--- config.mk ---
export PLATFORM = asap7
export DESIGN_NAME = draw_arbiter
export DESIGN_NICKNAME = d
export VERILOG_FILES = /design/src/rtl/draw_arbiter.sv
export SDC_FILE = /design/constraint.sdc
export NUM_CORES = 1
export LEC_CHECK = 0
export BUFFER_PORTS_ARGS = -buffer_cell BUFx2_ASAP7_75t_R
export CAP_MARGIN = 20
export CELL_PAD_IN_SITES_DETAIL_PLACEMENT = 1
export CELL_PAD_IN_SITES_GLOBAL_PLACEMENT = 1
export CORE_ASPECT_RATIO = 2
export CORE_MARGIN = 2.5
export CORE_UTILIZATION = 38
export CORNER = BC
export CTS_CLUSTER_SIZE = 40
export DETAILED_ROUTE_END_ITERATION = 7
export HOLD_SLACK_MARGIN = 15.0
export MAX_ROUTING_LAYER = M5
export PLACE_DENSITY = 0.78
export SLEW_MARGIN = 20
export SYNTH_ARGS = -nofsm -noshare
export SYNTH_HDL_FRONTEND = slang
export SYNTH_SLANG_ARGS = --single-unit
--- constraint.sdc ---
# times in ps, capacitances in fF
create_clock -name clk -period 245 [get_ports clk]
set_input_delay 73.5 -clock clk [delete_from_list [all_inputs] [get_ports clk]]
set_output_delay 73.5 -clock clk [all_outputs]
set_load 0.5 [all_outputs]
--- src/rtl/draw_arbiter.sv ---
// draw_arbiter
//   Round-robin arbiter that hands the single VGA pixel-write port to one of
//   three drawing engines (bit0 platform, bit1 ball, bit2 bricks). The owner
//   gets a one-cycle draw pulse, then streams pixels through a registered mux
//   until it signals done or a cycle budget expires.
//
// Handshake: a requester raises req[i] and waits for grant[i]. draw[i] pulses
//   in the first granted cycle. While grant[i] is high, the requester's
//   x/y/colour/wren slices are forwarded to vga_* one cycle later. The
//   requester ends ownership by raising done[i]; a wren pulse in that same
//   cycle is still forwarded. Requests, strobes and done from non-owners are
//   ignored while the port is owned.
//
// Ports
//   clk, resetn               clock, asynchronous active-low reset
//   req[2:0], done[2:0]       per-requester request / drawing-finished
//   x_in[29:0], y_in[29:0]    per-requester pixel coordinates (10 bits each)
//   colour_in[8:0]            per-requester colour (3 bits each)
//   wren_in[2:0]              per-requester pixel-write strobe
//   grant[2:0], draw[2:0]     one-hot ownership and start pulse
//   vga_x, vga_y, vga_colour,
//   vga_plot                  registered pixel write to the VGA adapter
//   busy                      high whenever the FSM is not idle
//   timeout_err               sticky: an owner was forcibly released
//   dbg_state[1:0]            current FSM state encoding
module draw_arbiter #(
  parameter logic [9:0] TIMEOUT_CYCLES = 10'd1023
) (
  input  logic        clk,
  input  logic        resetn,
  input  logic [2:0]  req,
  input  logic [2:0]  done,
  input  logic [29:0] x_in,
  input  logic [29:0] y_in,
  input  logic [8:0]  colour_in,
  input  logic [2:0]  wren_in,
  output logic [2:0]  grant,
  output logic [2:0]  draw,
  output logic [9:0]  vga_x,
  output logic [9:0]  vga_y,
  output logic [2:0]  vga_colour,
  output logic        vga_plot,
  output logic        busy,
  output logic        timeout_err,
  output logic [1:0]  dbg_state
);

  typedef enum logic [1:0] {
    IDLE    = 2'd0,
    START   = 2'd1,
    ACTIVE  = 2'd2,
    RELEASE = 2'd3
  } state_t;

  state_t      r_state;
  state_t      w_next_state;
  logic [1:0]  r_owner;
  logic [1:0]  r_last;
  logic [9:0]  r_cnt;
  logic [9:0]  r_vga_x;
  logic [9:0]  r_vga_y;
  logic [2:0]  r_vga_colour;
  logic        r_vga_plot;
  logic        r_timeout_err;

  logic [1:0]  w_winner;
  logic [9:0]  w_own_x;
  logic [9:0]  w_own_y;
  logic [2:0]  w_own_colour;
  logic        w_own_wren;
  logic        w_own_done;
  logic        w_timeout;
  logic        w_owned;
  logic [2:0]  w_onehot;

  // Round-robin: search starts just after the most recently released owner.
  always_comb begin
    w_winner = 2'd0;
    case (r_last)
      2'd0: begin
        if (req[1])      w_winner = 2'd1;
        else if (req[2]) w_winner = 2'd2;
        else             w_winner = 2'd0;
      end
      2'd1: begin
        if (req[2])      w_winner = 2'd2;
        else if (req[0]) w_winner = 2'd0;
        else             w_winner = 2'd1;
      end
      default: begin
        if (req[0])      w_winner = 2'd0;
        else if (req[1]) w_winner = 2'd1;
        else             w_winner = 2'd2;
      end
    endcase
  end

  // Owner slice mux; only the owner's signals ever reach the VGA port or FSM.
  always_comb begin
    w_own_x      = x_in[9:0];
    w_own_y      = y_in[9:0];
    w_own_colour = colour_in[2:0];
    w_own_wren   = wren_in[0];
    w_own_done   = done[0];
    case (r_owner)
      2'd1: begin
        w_own_x      = x_in[19:10];
        w_own_y      = y_in[19:10];
        w_own_colour = colour_in[5:3];
        w_own_wren   = wren_in[1];
        w_own_done   = done[1];
      end
      2'd2: begin
        w_own_x      = x_in[29:20];
        w_own_y      = y_in[29:20];
        w_own_colour = colour_in[8:6];
        w_own_wren   = wren_in[2];
        w_own_done   = done[2];
      end
      default: ;
    endcase
  end

  // Next state. r_cnt counts completed ACTIVE cycles, so the ACTIVE cycle in
  // which it equals TIMEOUT_CYCLES-1 is the last one allowed.
  always_comb begin
    w_next_state = r_state;
    w_timeout    = 1'b0;
    case (r_state)
      IDLE:    if (|req) w_next_state = START;
      START:   w_next_state = ACTIVE;
      ACTIVE: begin
        if (w_own_done) begin
          w_next_state = RELEASE;
        end else if (r_cnt == TIMEOUT_CYCLES - 10'd1) begin
          w_next_state = RELEASE;
          w_timeout    = 1'b1;
        end
      end
      default: w_next_state = IDLE;
    endcase
  end

  always_ff @(posedge clk or negedge resetn) begin
    if (!resetn) begin
      r_state       <= IDLE;
      r_owner       <= 2'd0;
      r_last        <= 2'd2;
      r_cnt         <= 10'd0;
      r_vga_x       <= 10'd0;
      r_vga_y       <= 10'd0;
      r_vga_colour  <= 3'd0;
      r_vga_plot    <= 1'b0;
      r_timeout_err <= 1'b0;
    end else begin
      r_state <= w_next_state;
      if (r_state == IDLE && |req) begin
        r_owner <= w_winner;
        r_cnt   <= 10'd0;
      end else if (r_state == ACTIVE) begin
        r_cnt <= r_cnt + 10'd1;
      end
      if (r_state == RELEASE) r_last <= r_owner;
      if (w_timeout) r_timeout_err <= 1'b1;
      // Coordinates load every owned cycle; they hold while unowned.
      if (w_owned) begin
        r_vga_x      <= w_own_x;
        r_vga_y      <= w_own_y;
        r_vga_colour <= w_own_colour;
        r_vga_plot   <= w_own_wren;
      end else begin
        r_vga_plot   <= 1'b0;
      end
    end
  end

  assign w_owned     = (r_state == START) || (r_state == ACTIVE);
  assign w_onehot    = 3'b001 << r_owner;
  assign grant       = w_owned ? w_onehot : 3'b000;
  assign draw        = (r_state == START) ? w_onehot : 3'b000;
  assign busy        = (r_state != IDLE);
  assign vga_x       = r_vga_x;
  assign vga_y       = r_vga_y;
  assign vga_colour  = r_vga_colour;
  assign vga_plot    = r_vga_plot;
  assign timeout_err = r_timeout_err;
  assign dbg_state   = r_state;

endmodule

==> results of run 1 <==
==> state kept, by name, summed over array words and instances, names as in the netlist <==
register and flops:
r_owner 2, vga_y 10, r_cnt 10, vga_x 10, r_last 2, vga_colour 3, dbg_state 2, timeout_err 1
vga_plot 1
==> metal layers <==
metal | up-vias | share of wire
M1 | 1312 | -
M2 | 1840 | 0.32
M3 | 189 | 0.49
M4 | 80 | 0.075
M5 | 0 | 0.12
M6 | 0 | 0
M7 | - | 0
==> critical path, stage by stage (launching register included) <==
cell	delay, ps
DFFASRHQNx1	50
XNOR2x2	32
INVx3	9
AND3x1	21
BUFx3	14
==> final timing paths <==
path	startpoint	slack, ps	to	depth (start not counted)
hold / removal	vga_y[8]	38	vga_y[8]	1
hold reg to reg	vga_y[8]	38	vga_y[8]	1
setup reg to reg	r_owner[0]	36	timeout_err	5
max in group asynchronous	resetn	145	vga_y[8]	2
setup / recovery	dbg_state[0]	2	grant[0]	4
min in group asynchronous	resetn	42	vga_y[2]	1
==> power breakdown <==
part | switching [mW] | internal [mW]
Combinational | 0.637 | 0.694
Sequential | 0.0652 | 0.407
Clock | 0.0802 | 0.0726
Total | 0.782 | 1.17
==> final cells by class <==
type,instances,area (um2),share of cell area
Multi-Input combinational cell,198,19.54,0.3705
Sequential cell,41,15.54,0.2947
Timing Repair Buffer,131,10.00,0.1897
Tap cell,104,3.033,0.05751
Inverter,46,2.070,0.03926
Tie cell,41,1.793,0.03401
Clock buffer,7,0.7582,0.01438
==> logic make-up after synthesis <==
logic type,Yosys count,synth area share
DFF,41,0.4015
and+or+nand+nor,121,0.2836
other,1,0.001130
xor gates and xnor gates,3,0.01243
AOI/OAI and AO/OA,74,0.2056
buffers and inverters,67,0.09567
==> synthesized netlist by cell type <==
library cell	number
AND2x2	39
AND3x1	38
AND4x1	2
AO21x1	24
AO21x2	4
AO221x1	10
AOI21x1	4
BUFx2	16
BUFx3	4
BUFx6f	1
DFFASRHQNx1	41
INVx1	44
INVx2	2
NAND2x1	8
NOR2x1	7
NOR3x1	1
OA211x2	10
OA21x2	16
OAI21x1	5
OAI22x1	1
OR2x2	2
OR3x1	8
OR3x4	1
OR4x1	13
OR4x2	1
OR5x1	1
TIEHIx1	1
XNOR2x2	2
XOR2x2	1
==> repair_timing <==
| action | 4_1_cts | 5_1_grt |
|---|---|---|
| setup buffers | 4 | 2 |
| endpoints found under the setup margin | 6 | 4 |
| pin swaps | 1 | 1 |
| gates resized for setup | 1 | 5 |
| hold endpoints to repair | 0 | 0 |
| hold buffers | 0 | 0 |
==> results.md, run 1 <==
- Max-Slew Margin vs Limit: 0.7048
- Tightest Hold Check Type: reg -> reg
- Final Cycle Share: 0.9924
- Share of cells above drive strength 1: 0.4655
- WHS: 38.46 ps
- Die area: about 230 um2
- Final Cell Area: between 50 and 60 um2
- Max-cap viol count: 0
- Syn-to-layout area delta: 36.23%
- Vias in the first global route: 3428
- Synth area leader: DFFASRHQNx1
- Power Density: 37090 mW/mm2
- Ant. Diodes: 0
- Clock Skews: between 2 and 2.5 ps
- Critical Path End Type: output pin
- Global route total overflow: 0
- Cell Area, Synth: around 39 um2
- GR M2 Demand/Resource: 0.1091
- M2 WL: 406 um
- Global Route Usage Sum: 0.08367
- # fillers: just over 800
- Worst Path Arrival: 170 ps
- Leak: 27.19 nW
- DRC: 0
- Clock transition at path regs: 17 ps
- Top cells by area, synth: DFFASRHQNx1, AND2x2, AND3x1, AO21x1, INVx1
- Final RePlAce weighted congestion: just under 0.6
- I/O pin count: 114
- Total number of vias: 3421
- Design Power: 1.956 mW
- Nets: 544
- Critical path class: reg -> out
- H-Tree Depth: 2
- Routed wire per std cell: 2.229 um
- Most common cell after layout, fill and taps aside: BUFx2
- Die H: 19.27 um
- Largest net degree at the start of global routing: 32
- Syn Inst Count: 307
- Port Buffers: 113
- Layout Cells excl Fill: 568
- Status: complete, no violations
- Endpoints failing setup: 0
- Row count: 52
- CP Max Fanout: 5
- Peak supply drop: 0.009421 V
- Drt total wl: 1266 um
- Busiest layer in global routing: M3
- Setup ws final: 1.866 ps
- CORE AREA: 99.32 um2
- GRT M4 Usage: 0.02518
- Critical Path Start Type: flop
- Initial DRC count: 57
- CTS tree: built
- Fin. max-slew vios: 0
- Drt via density: 6.023
- CTS root buf: BUFx4
- RSZ-0062 raised after global routing: true
- Syn avg cell area: 0.1261 um2
- Worst slack, placed: ~35 ps
- Later-pin clock latency in the skew report: 42 ps
- M3 wire len: 616 um
- Setup_tns: 0 ps
- Hpwl dp: ~1000 um
- Fmax: just over 4000 MHz
- Worst Tran Pin Value: about 94 ps
- FF+latch count, synth: 41
- Most frequent cells in the layout: BUFx2, INVx1, DFFASRHQNx1, TIEHIx1, AND3x1
- Hold Violations, Final: 0
- Total CTS buffers: 5
- Total placed cells including tap cells: 555
- Layout Utilization: 0.5310
- GRT M3 Usage: 0.1353
- Maximum root-to-sink buffer count: 2
- Minimum clock period: 243.1 ps
- Yosys cell types: 29
- Top-area cell type share of the netlist area: 0.4015
- Clock Sink Count: just over 40
- Post-synthesis sequential area ratio: 0.4015
- First-pass GRT wire length: around 1900 um
- 1st-pass router iterations: 4
- Die W: 12.14 um
- Worst Path Required: 172 ps
- Synth warn: 1
- Initial core utilization: 0.3898
- M4 wire length: 95 um
- Antenna Nets Post-Route: 0
- DP Area: 51.23 um2
No activity file was read; power rests on OpenSTA's default activity.
==> run 2: changes to the inputs <==
RECOVER_POWER = 25   (was not set)
==> run 2 against run 1 <==
  * Largest cell class unchanged
  * Setup slack improved by 0.13 ps
  * Total power barely moved
  * Register-to-register slack barely moved
  * Highest routed layer unchanged
==> results.md, run 2 (synthesis results as in run 1) <==
- Status: complete, no violations
- H-Tree Depth: 2
- Clock Sink Count: approximately 40
- Max-cap viol count: 0
- CORE AREA: 99.32 um2
- Critical Path Start Type: flop
- Buffer and inverter count on the worst path: 2
- Maximum root-to-sink buffer count: 2
- Total placed cells including tap cells: about 560
- Worst Tran Pin Value: 96.02 ps
- Power Density: 37180 mW/mm2
- Global Route Usage Sum: 0.08367
- CP Max Fanout: 5
- CP max stage cell: DFFASRHQNx1
- Global route total overflow: 0
- Max-Slew Margin vs Limit: 0.6999
- Die H: slightly below 20 um
- Ant. Diodes: 0
- M3 wire len: 619 um
- WHS Path Cells: 1
- Drt total wl: 1271 um
- Nets: 544
- Drt via density: approximately 6.1
- Worst Path Required: 172 ps
- Die W: 12.14 um
- CTS tree: built
- Critical path class: reg -> out
- Critical Path Max Stage Delay: 50 ps
- Fmax: 4115 MHz
- Top Layer Used: M5
- Layout Utilization: 0.5302
- Fin. max-slew vios: 0
- Worst Path Arrival: 170 ps
- Crit. path cell count: 4
- First-pass GRT wire length: about 1900 um
- Routed wire per std cell: 2.238 um
- Critical Path End Type: output pin
- 1st-pass router iterations: 4
- I/O pin count: 114
- Die area: 233.9 um2
- Clock transition at path regs: between 15 and 20 ps
- Cell depth of the worst flop-to-flop path: 5
- Layout Cells excl Fill: ~570
- Final Cell Area: 52.66 um2
- Crit path max-delay family: flip-flops
- Total CTS buffers: 5
- Most frequent cells in the layout: BUFx2, INVx1, DFFASRHQNx1, TIEHIx1, AND3x1
- Initial core utilization: 0.3898
- Final RePlAce weighted congestion: 0.5869
- CP cell instances: XNOR2x2 -> INVx3 -> AND3x1 -> BUFx3
- Tightest Hold Check Type: reg -> reg
- Port Buffers: between 100 and 150
- Setup ws final: 1.994 ps
- CTS root buf: BUFx4
- RSZ-0062 raised after global routing: true
- Row count: 52
- Vias in the first global route: about 3400
- DP Area: 51.23 um2
- Hpwl dp: 1024 um
- Later-pin clock latency in the skew report: 42 ps
- Worst slack, placed: 34.57 ps
- Share of cells above drive strength 1: 0.4655
- Largest net degree at the start of global routing: 32
- Clock Skews: 2.255 ps
- Initial DRC count: 55
- M4 wire length: 98 um
- Syn-to-layout area delta: 36.04%
- Endpoints failing setup: 0
- Final Cycle Share: 0.9919
- Peak supply drop: 0.009462 V
- M2 WL: 405 um
- DRC: 0
- Minimum clock period: 243.0 ps
- Hold Violations, Final: 0
- Leak: roughly 27 nW
- Antenna Nets Post-Route: 0
- Most common cell after layout, fill and taps aside: BUFx2
- Total number of vias: 3452
run 2: cell count changes in the layout (fill, tap and decap cells not counted):
cell / before / now
BUFx2: 113 / 114
BUFx6f: 1 / 0
run 2: stage by stage:
step / power, mW / hold WS [ps] / setup TNS, ps
floorplan: 1.483 / 35.85 / 0
global placement: 1.745 / 38.12 / 0
global route: 2.038 / 39.73 / -5.599
detailed placement: 1.758 / 38.15 / 0
finish: 1.958 / 38.52 / 0
CTS: 1.937 / 38.68 / 0
run 2: area by class of cell:
cell class	count	area, um2
clock buffers	7	0.7582
fillers	808	46.66
inverters	46	2.070
multi-input cells	198	19.54
flip-flops and latches	41	15.54
well taps	104	3.033
tie cells	41	1.793
repair buffers	131	9.929
run 2: final timing paths:
| path | from | to | slack (ps) |
|---|---|---|---|
| max | dbg_state[0] | grant[0] | 2 |
| min reg2reg | vga_y[8] | vga_y[8] | 39 |
| min in group asynchronous | resetn | vga_y[2] | 41 |
| max reg2reg | r_owner[0] | timeout_err | 35 |
| max in group asynchronous | resetn | vga_colour[2] | 134 |
| min | vga_y[8] | vga_y[8] | 39 |
run 2: what timing repair did:
action                                  in CTS  in global routing
endpoints found under the hold margin        0                  0
gates resized for setup                      1                  5
endpoints found under the setup margin       6                  4
hold buffers                                 0                  0
setup buffers                                4                  2
pin swaps                                    1                  1
run 2: routing by layer:
| metal | track usage | vias to the layer above |
|---|---|---|
| M3 | 0.1353 | 198 |
| M5 | 0.04450 | 0 |
| M2 | 0.1091 | 1864 |
| M4 | 0.02518 | 78 |
| M1 | - | 1312 |
| M6 | - | 0 |
| M7 | - | - |
run 2: report_power, final:
| part | switching, mW | internal [mW] | total [mW] | leakage [nW] |
|---|---|---|---|---|
| combinational | 0.639 | 0.694 | 1.33 | 21.8 |
| clock | 0.0799 | 0.0726 | 0.152 | 0.576 |
| sequential | 0.0653 | 0.407 | 0.473 | 4.69 |
==> run 3: changes to the inputs <==
ABC_AREA = 1   (was not set)
CORE_UTILIZATION = 39   (was 38)
clock period = 240 ps   (was 245 ps; I/O delays follow)
==> run 3 against run 2 <==
  * The run now ends with setup timing unresolved
  * Global-route usage decreased by 0.17 points
  * Sequential power decreased by 4.4%
  * Utilization increased by 0.75 points
  * Wire length increased by 0.55%
  * First-iteration DRC count decreased by 27%
  * Combinational power decreased by 4%
  * Clock power increased by 32%
  * Clock skew increased by 0.40 ps
  * Largest cell class unchanged
  * Largest power group unchanged
==> results.md, run 3 <==
- Max-Slew Margin vs Limit: 0.7531
- Cell Area, Synth: about 43 um2
- Hpwl dp: 1077 um
- Global route total overflow: 0
- Critical Path End Type: output pin
- H-Tree Depth: 2
- Internal: 1.039 mW
- Flop pwr share: 0.235
- Critical path launch point: dbg_state[0]
- Minimum clock period: approximately 240 ps
- Clock share of power: 0.104
- Setup ws final: -0.4425 ps
- Asr flop ratio synth: 1.000
- Die H: 19.80 um
- DP Area: 55.10 um2
- Drt total wl: 1278 um
- Failing checks: setup timing
- Layout Utilization: 0.5377
- Worst Path Required: 168 ps
- Switching power: roughly 890 uW
- First-pass GRT wire length: 1907 um
- FF+latch count, synth: 41
- Synth warn: 1
- CP Max Fanout: 6
- Initial DRC count: 40
- Total CTS buffers: 5
- CP max stage cell: DFFASRHQNx1
- Critical Path Start Type: flop
- Setup_tns: -0.4425 ps
- Syn-to-layout area delta: 34.82%
- Row count: 54
- Critical path class: reg -> out
- Maximum root-to-sink buffer count: 2
- Total number of vias: 3398
- Crit path max-delay family: flip-flops
- Critical Path Max Stage Delay: 41 ps
- Most common cell after layout, fill and taps aside: BUFx2
- Sw Ratio: 0.4615
- Endpoints failing setup: 1
- Most frequent cells in the layout: BUFx2, NAND2x1, INVx1
- CP cell instances: BUFx3 -> INVx4 -> NAND2x2 -> NAND2x2 -> AND2x4 -> BUFx6f
- Drt via density: 5.516
- M4 wire length: between 100 and 150 um
- Yosys cell types: 26
- DRC: 0
- Nets: about 600
- Clock Skews: 2.656 ps
- CTS tree: built
- Worst Path Arrival: 168 ps
- Logic gate share of total power: 0.661
- Share of cells above drive strength 1: 0.3583
- Peak supply drop: 0.008822 V
- M3 wire len: 650 um
- Power Density: 33510 mW/mm2
- Vias in the first global route: 3639
- Cell depth of the worst flop-to-flop path: 9
- Ant. Diodes: 0
- I/O pin count: 114
- Die W: 12.40 um
- Fin. max-slew vios: 0
- Fmax: 4159 MHz
- Total placed cells including tap cells: 596
- Final Cell Area: 57.58 um2
- Synth area leader: DFFASRHQNx1
- CORE AREA: 107.1 um2
- Top-area cell type share of the netlist area: 0.3639
- Top cells by area, synth: DFFASRHQNx1, NAND2x1, NOR2x1, AOI21x1, OAI21x1
- Buffer and inverter count on the worst path: 3
- RSZ-0062 raised after global routing: true
- Cell repeated most along the worst path: NAND2x2
- Crit. path cell count: 6
- Antenna Nets Post-Route: 0
- CTS root buf: BUFx4
- Status: finished with violations
- Layout Cells excl Fill: approximately 620
- Later-pin clock latency in the skew report: 43 ps
- FF-to-FF Start: dbg_state[0]
- Final RePlAce weighted congestion: 0.5750
- Syn Inst Count: 336
- 1st-pass router iterations: 2
- Routed wire per std cell: 2.075 um
- Clock transition at path regs: around 18 ps
- Initial core utilization: 0.3988
- Port Buffers: 113
- Syn avg cell area: 0.1271 um2
- Clock Sink Count: 41
- M2 WL: 374 um
- Hold Violations, Final: 0
- Die area: between 200 and 250 um2
- Most frequent cell after synthesis: NAND2x1
- Largest net degree at the start of global routing: 21
- Top cells by count, synth: NAND2x1, INVx1, DFFASRHQNx1, NOR2x1, AOI21x1
- Max-cap viol count: 0
- Final Cycle Share: 1.002
- Ys flop type: DFFASRHQNx1
- Leak: approximately 30 nW
- Global Route Usage Sum: 0.08193
- Worst Tran Pin Value: 78.99 ps
- Post-synthesis sequential area ratio: 0.3639
- Tightest Hold Check Type: in -> async
run 3: layout make-up:
| class | count | area, um2 |
|---|---|---|
| Fill cell | 830 | 49.50 |
| Multi-Input combinational cell | 231 | 23.28 |
| Sequential cell | 41 | 15.54 |
| Timing Repair Buffer | 137 | 10.41 |
| Tap cell | 108 | 3.149 |
| Inverter | 50 | 2.304 |
| Tie cell | 41 | 1.793 |
| Clock buffer | 8 | 1.094 |
run 3: per-stage QoR:
step	power (mW)	worst slack (ps)	hold slack (ps)
2_1_floorplan	1.480	17.31	35.90
3_3_place_gp	1.652	26.91	37.33
3_5_place_dp	1.668	23.31	38.90
4_1_cts	1.929	-2.758	35.37
5_1_grt	2.017	-6.553	32.68
6_report	1.929	-0.4425	34.05
run 3: power by group through the flow:
stage / logic [mW] / clock network (mW) / registers (mW)
after floorplan: 1.01 / 0 / 0.470
after global placement: 1.18 / 0 / 0.476
after detailed placement: 1.19 / 0 / 0.478
after CTS: 1.27 / 0.205 / 0.453
after global routing: 1.35 / 0.212 / 0.459
final: 1.28 / 0.201 / 0.452
run 3: layer usage:
metal / GRT usage / share of wire / vias to the layer above
M3: 0.1382 / 0.51 / 172
M6: - / 0 / 0
M5: 0.04175 / 0.11 / 0
M1: - / - / 1356
M4: 0.02535 / 0.087 / 96
M7: - / 0 / -
M2: 0.1005 / 0.29 / 1774
run 3: cells by family (layout without fill, tap and decap cells):
| logic type | after synthesis | in the layout | synth area share |
|---|---|---|---|
| compound gates | 75 | 75 | 0.1990 |
| buf+inv | 63 | 195 | 0.09525 |
| flops | 41 | 41 | 0.3639 |
| simple gates | 156 | 156 | 0.3407 |
| other cells | 1 | 41 | 0.001024 |
run 3: what timing repair did:
item                                    CTS  global route
endpoints found under the setup margin    6             7
hold buffers                              0             0
cloned                                    0             0
resized for setup                         5             4
setup buffers                            10             2
pin swaps                                 4             3
run 3: path summary, 6_finish.rpt:
| path | slack, ps | endpoint |
|---|---|---|
| worst min register to register | 39 | timeout_err |
| max in group asynchronous | 148 | vga_colour[0] |
| worst min-delay path | 34 | vga_x[7] |
| min in group clk | 39 | timeout_err |
| worst max register to register | 50 | r_cnt[5] |
| worst max-delay path | -0.4 | grant[1] |
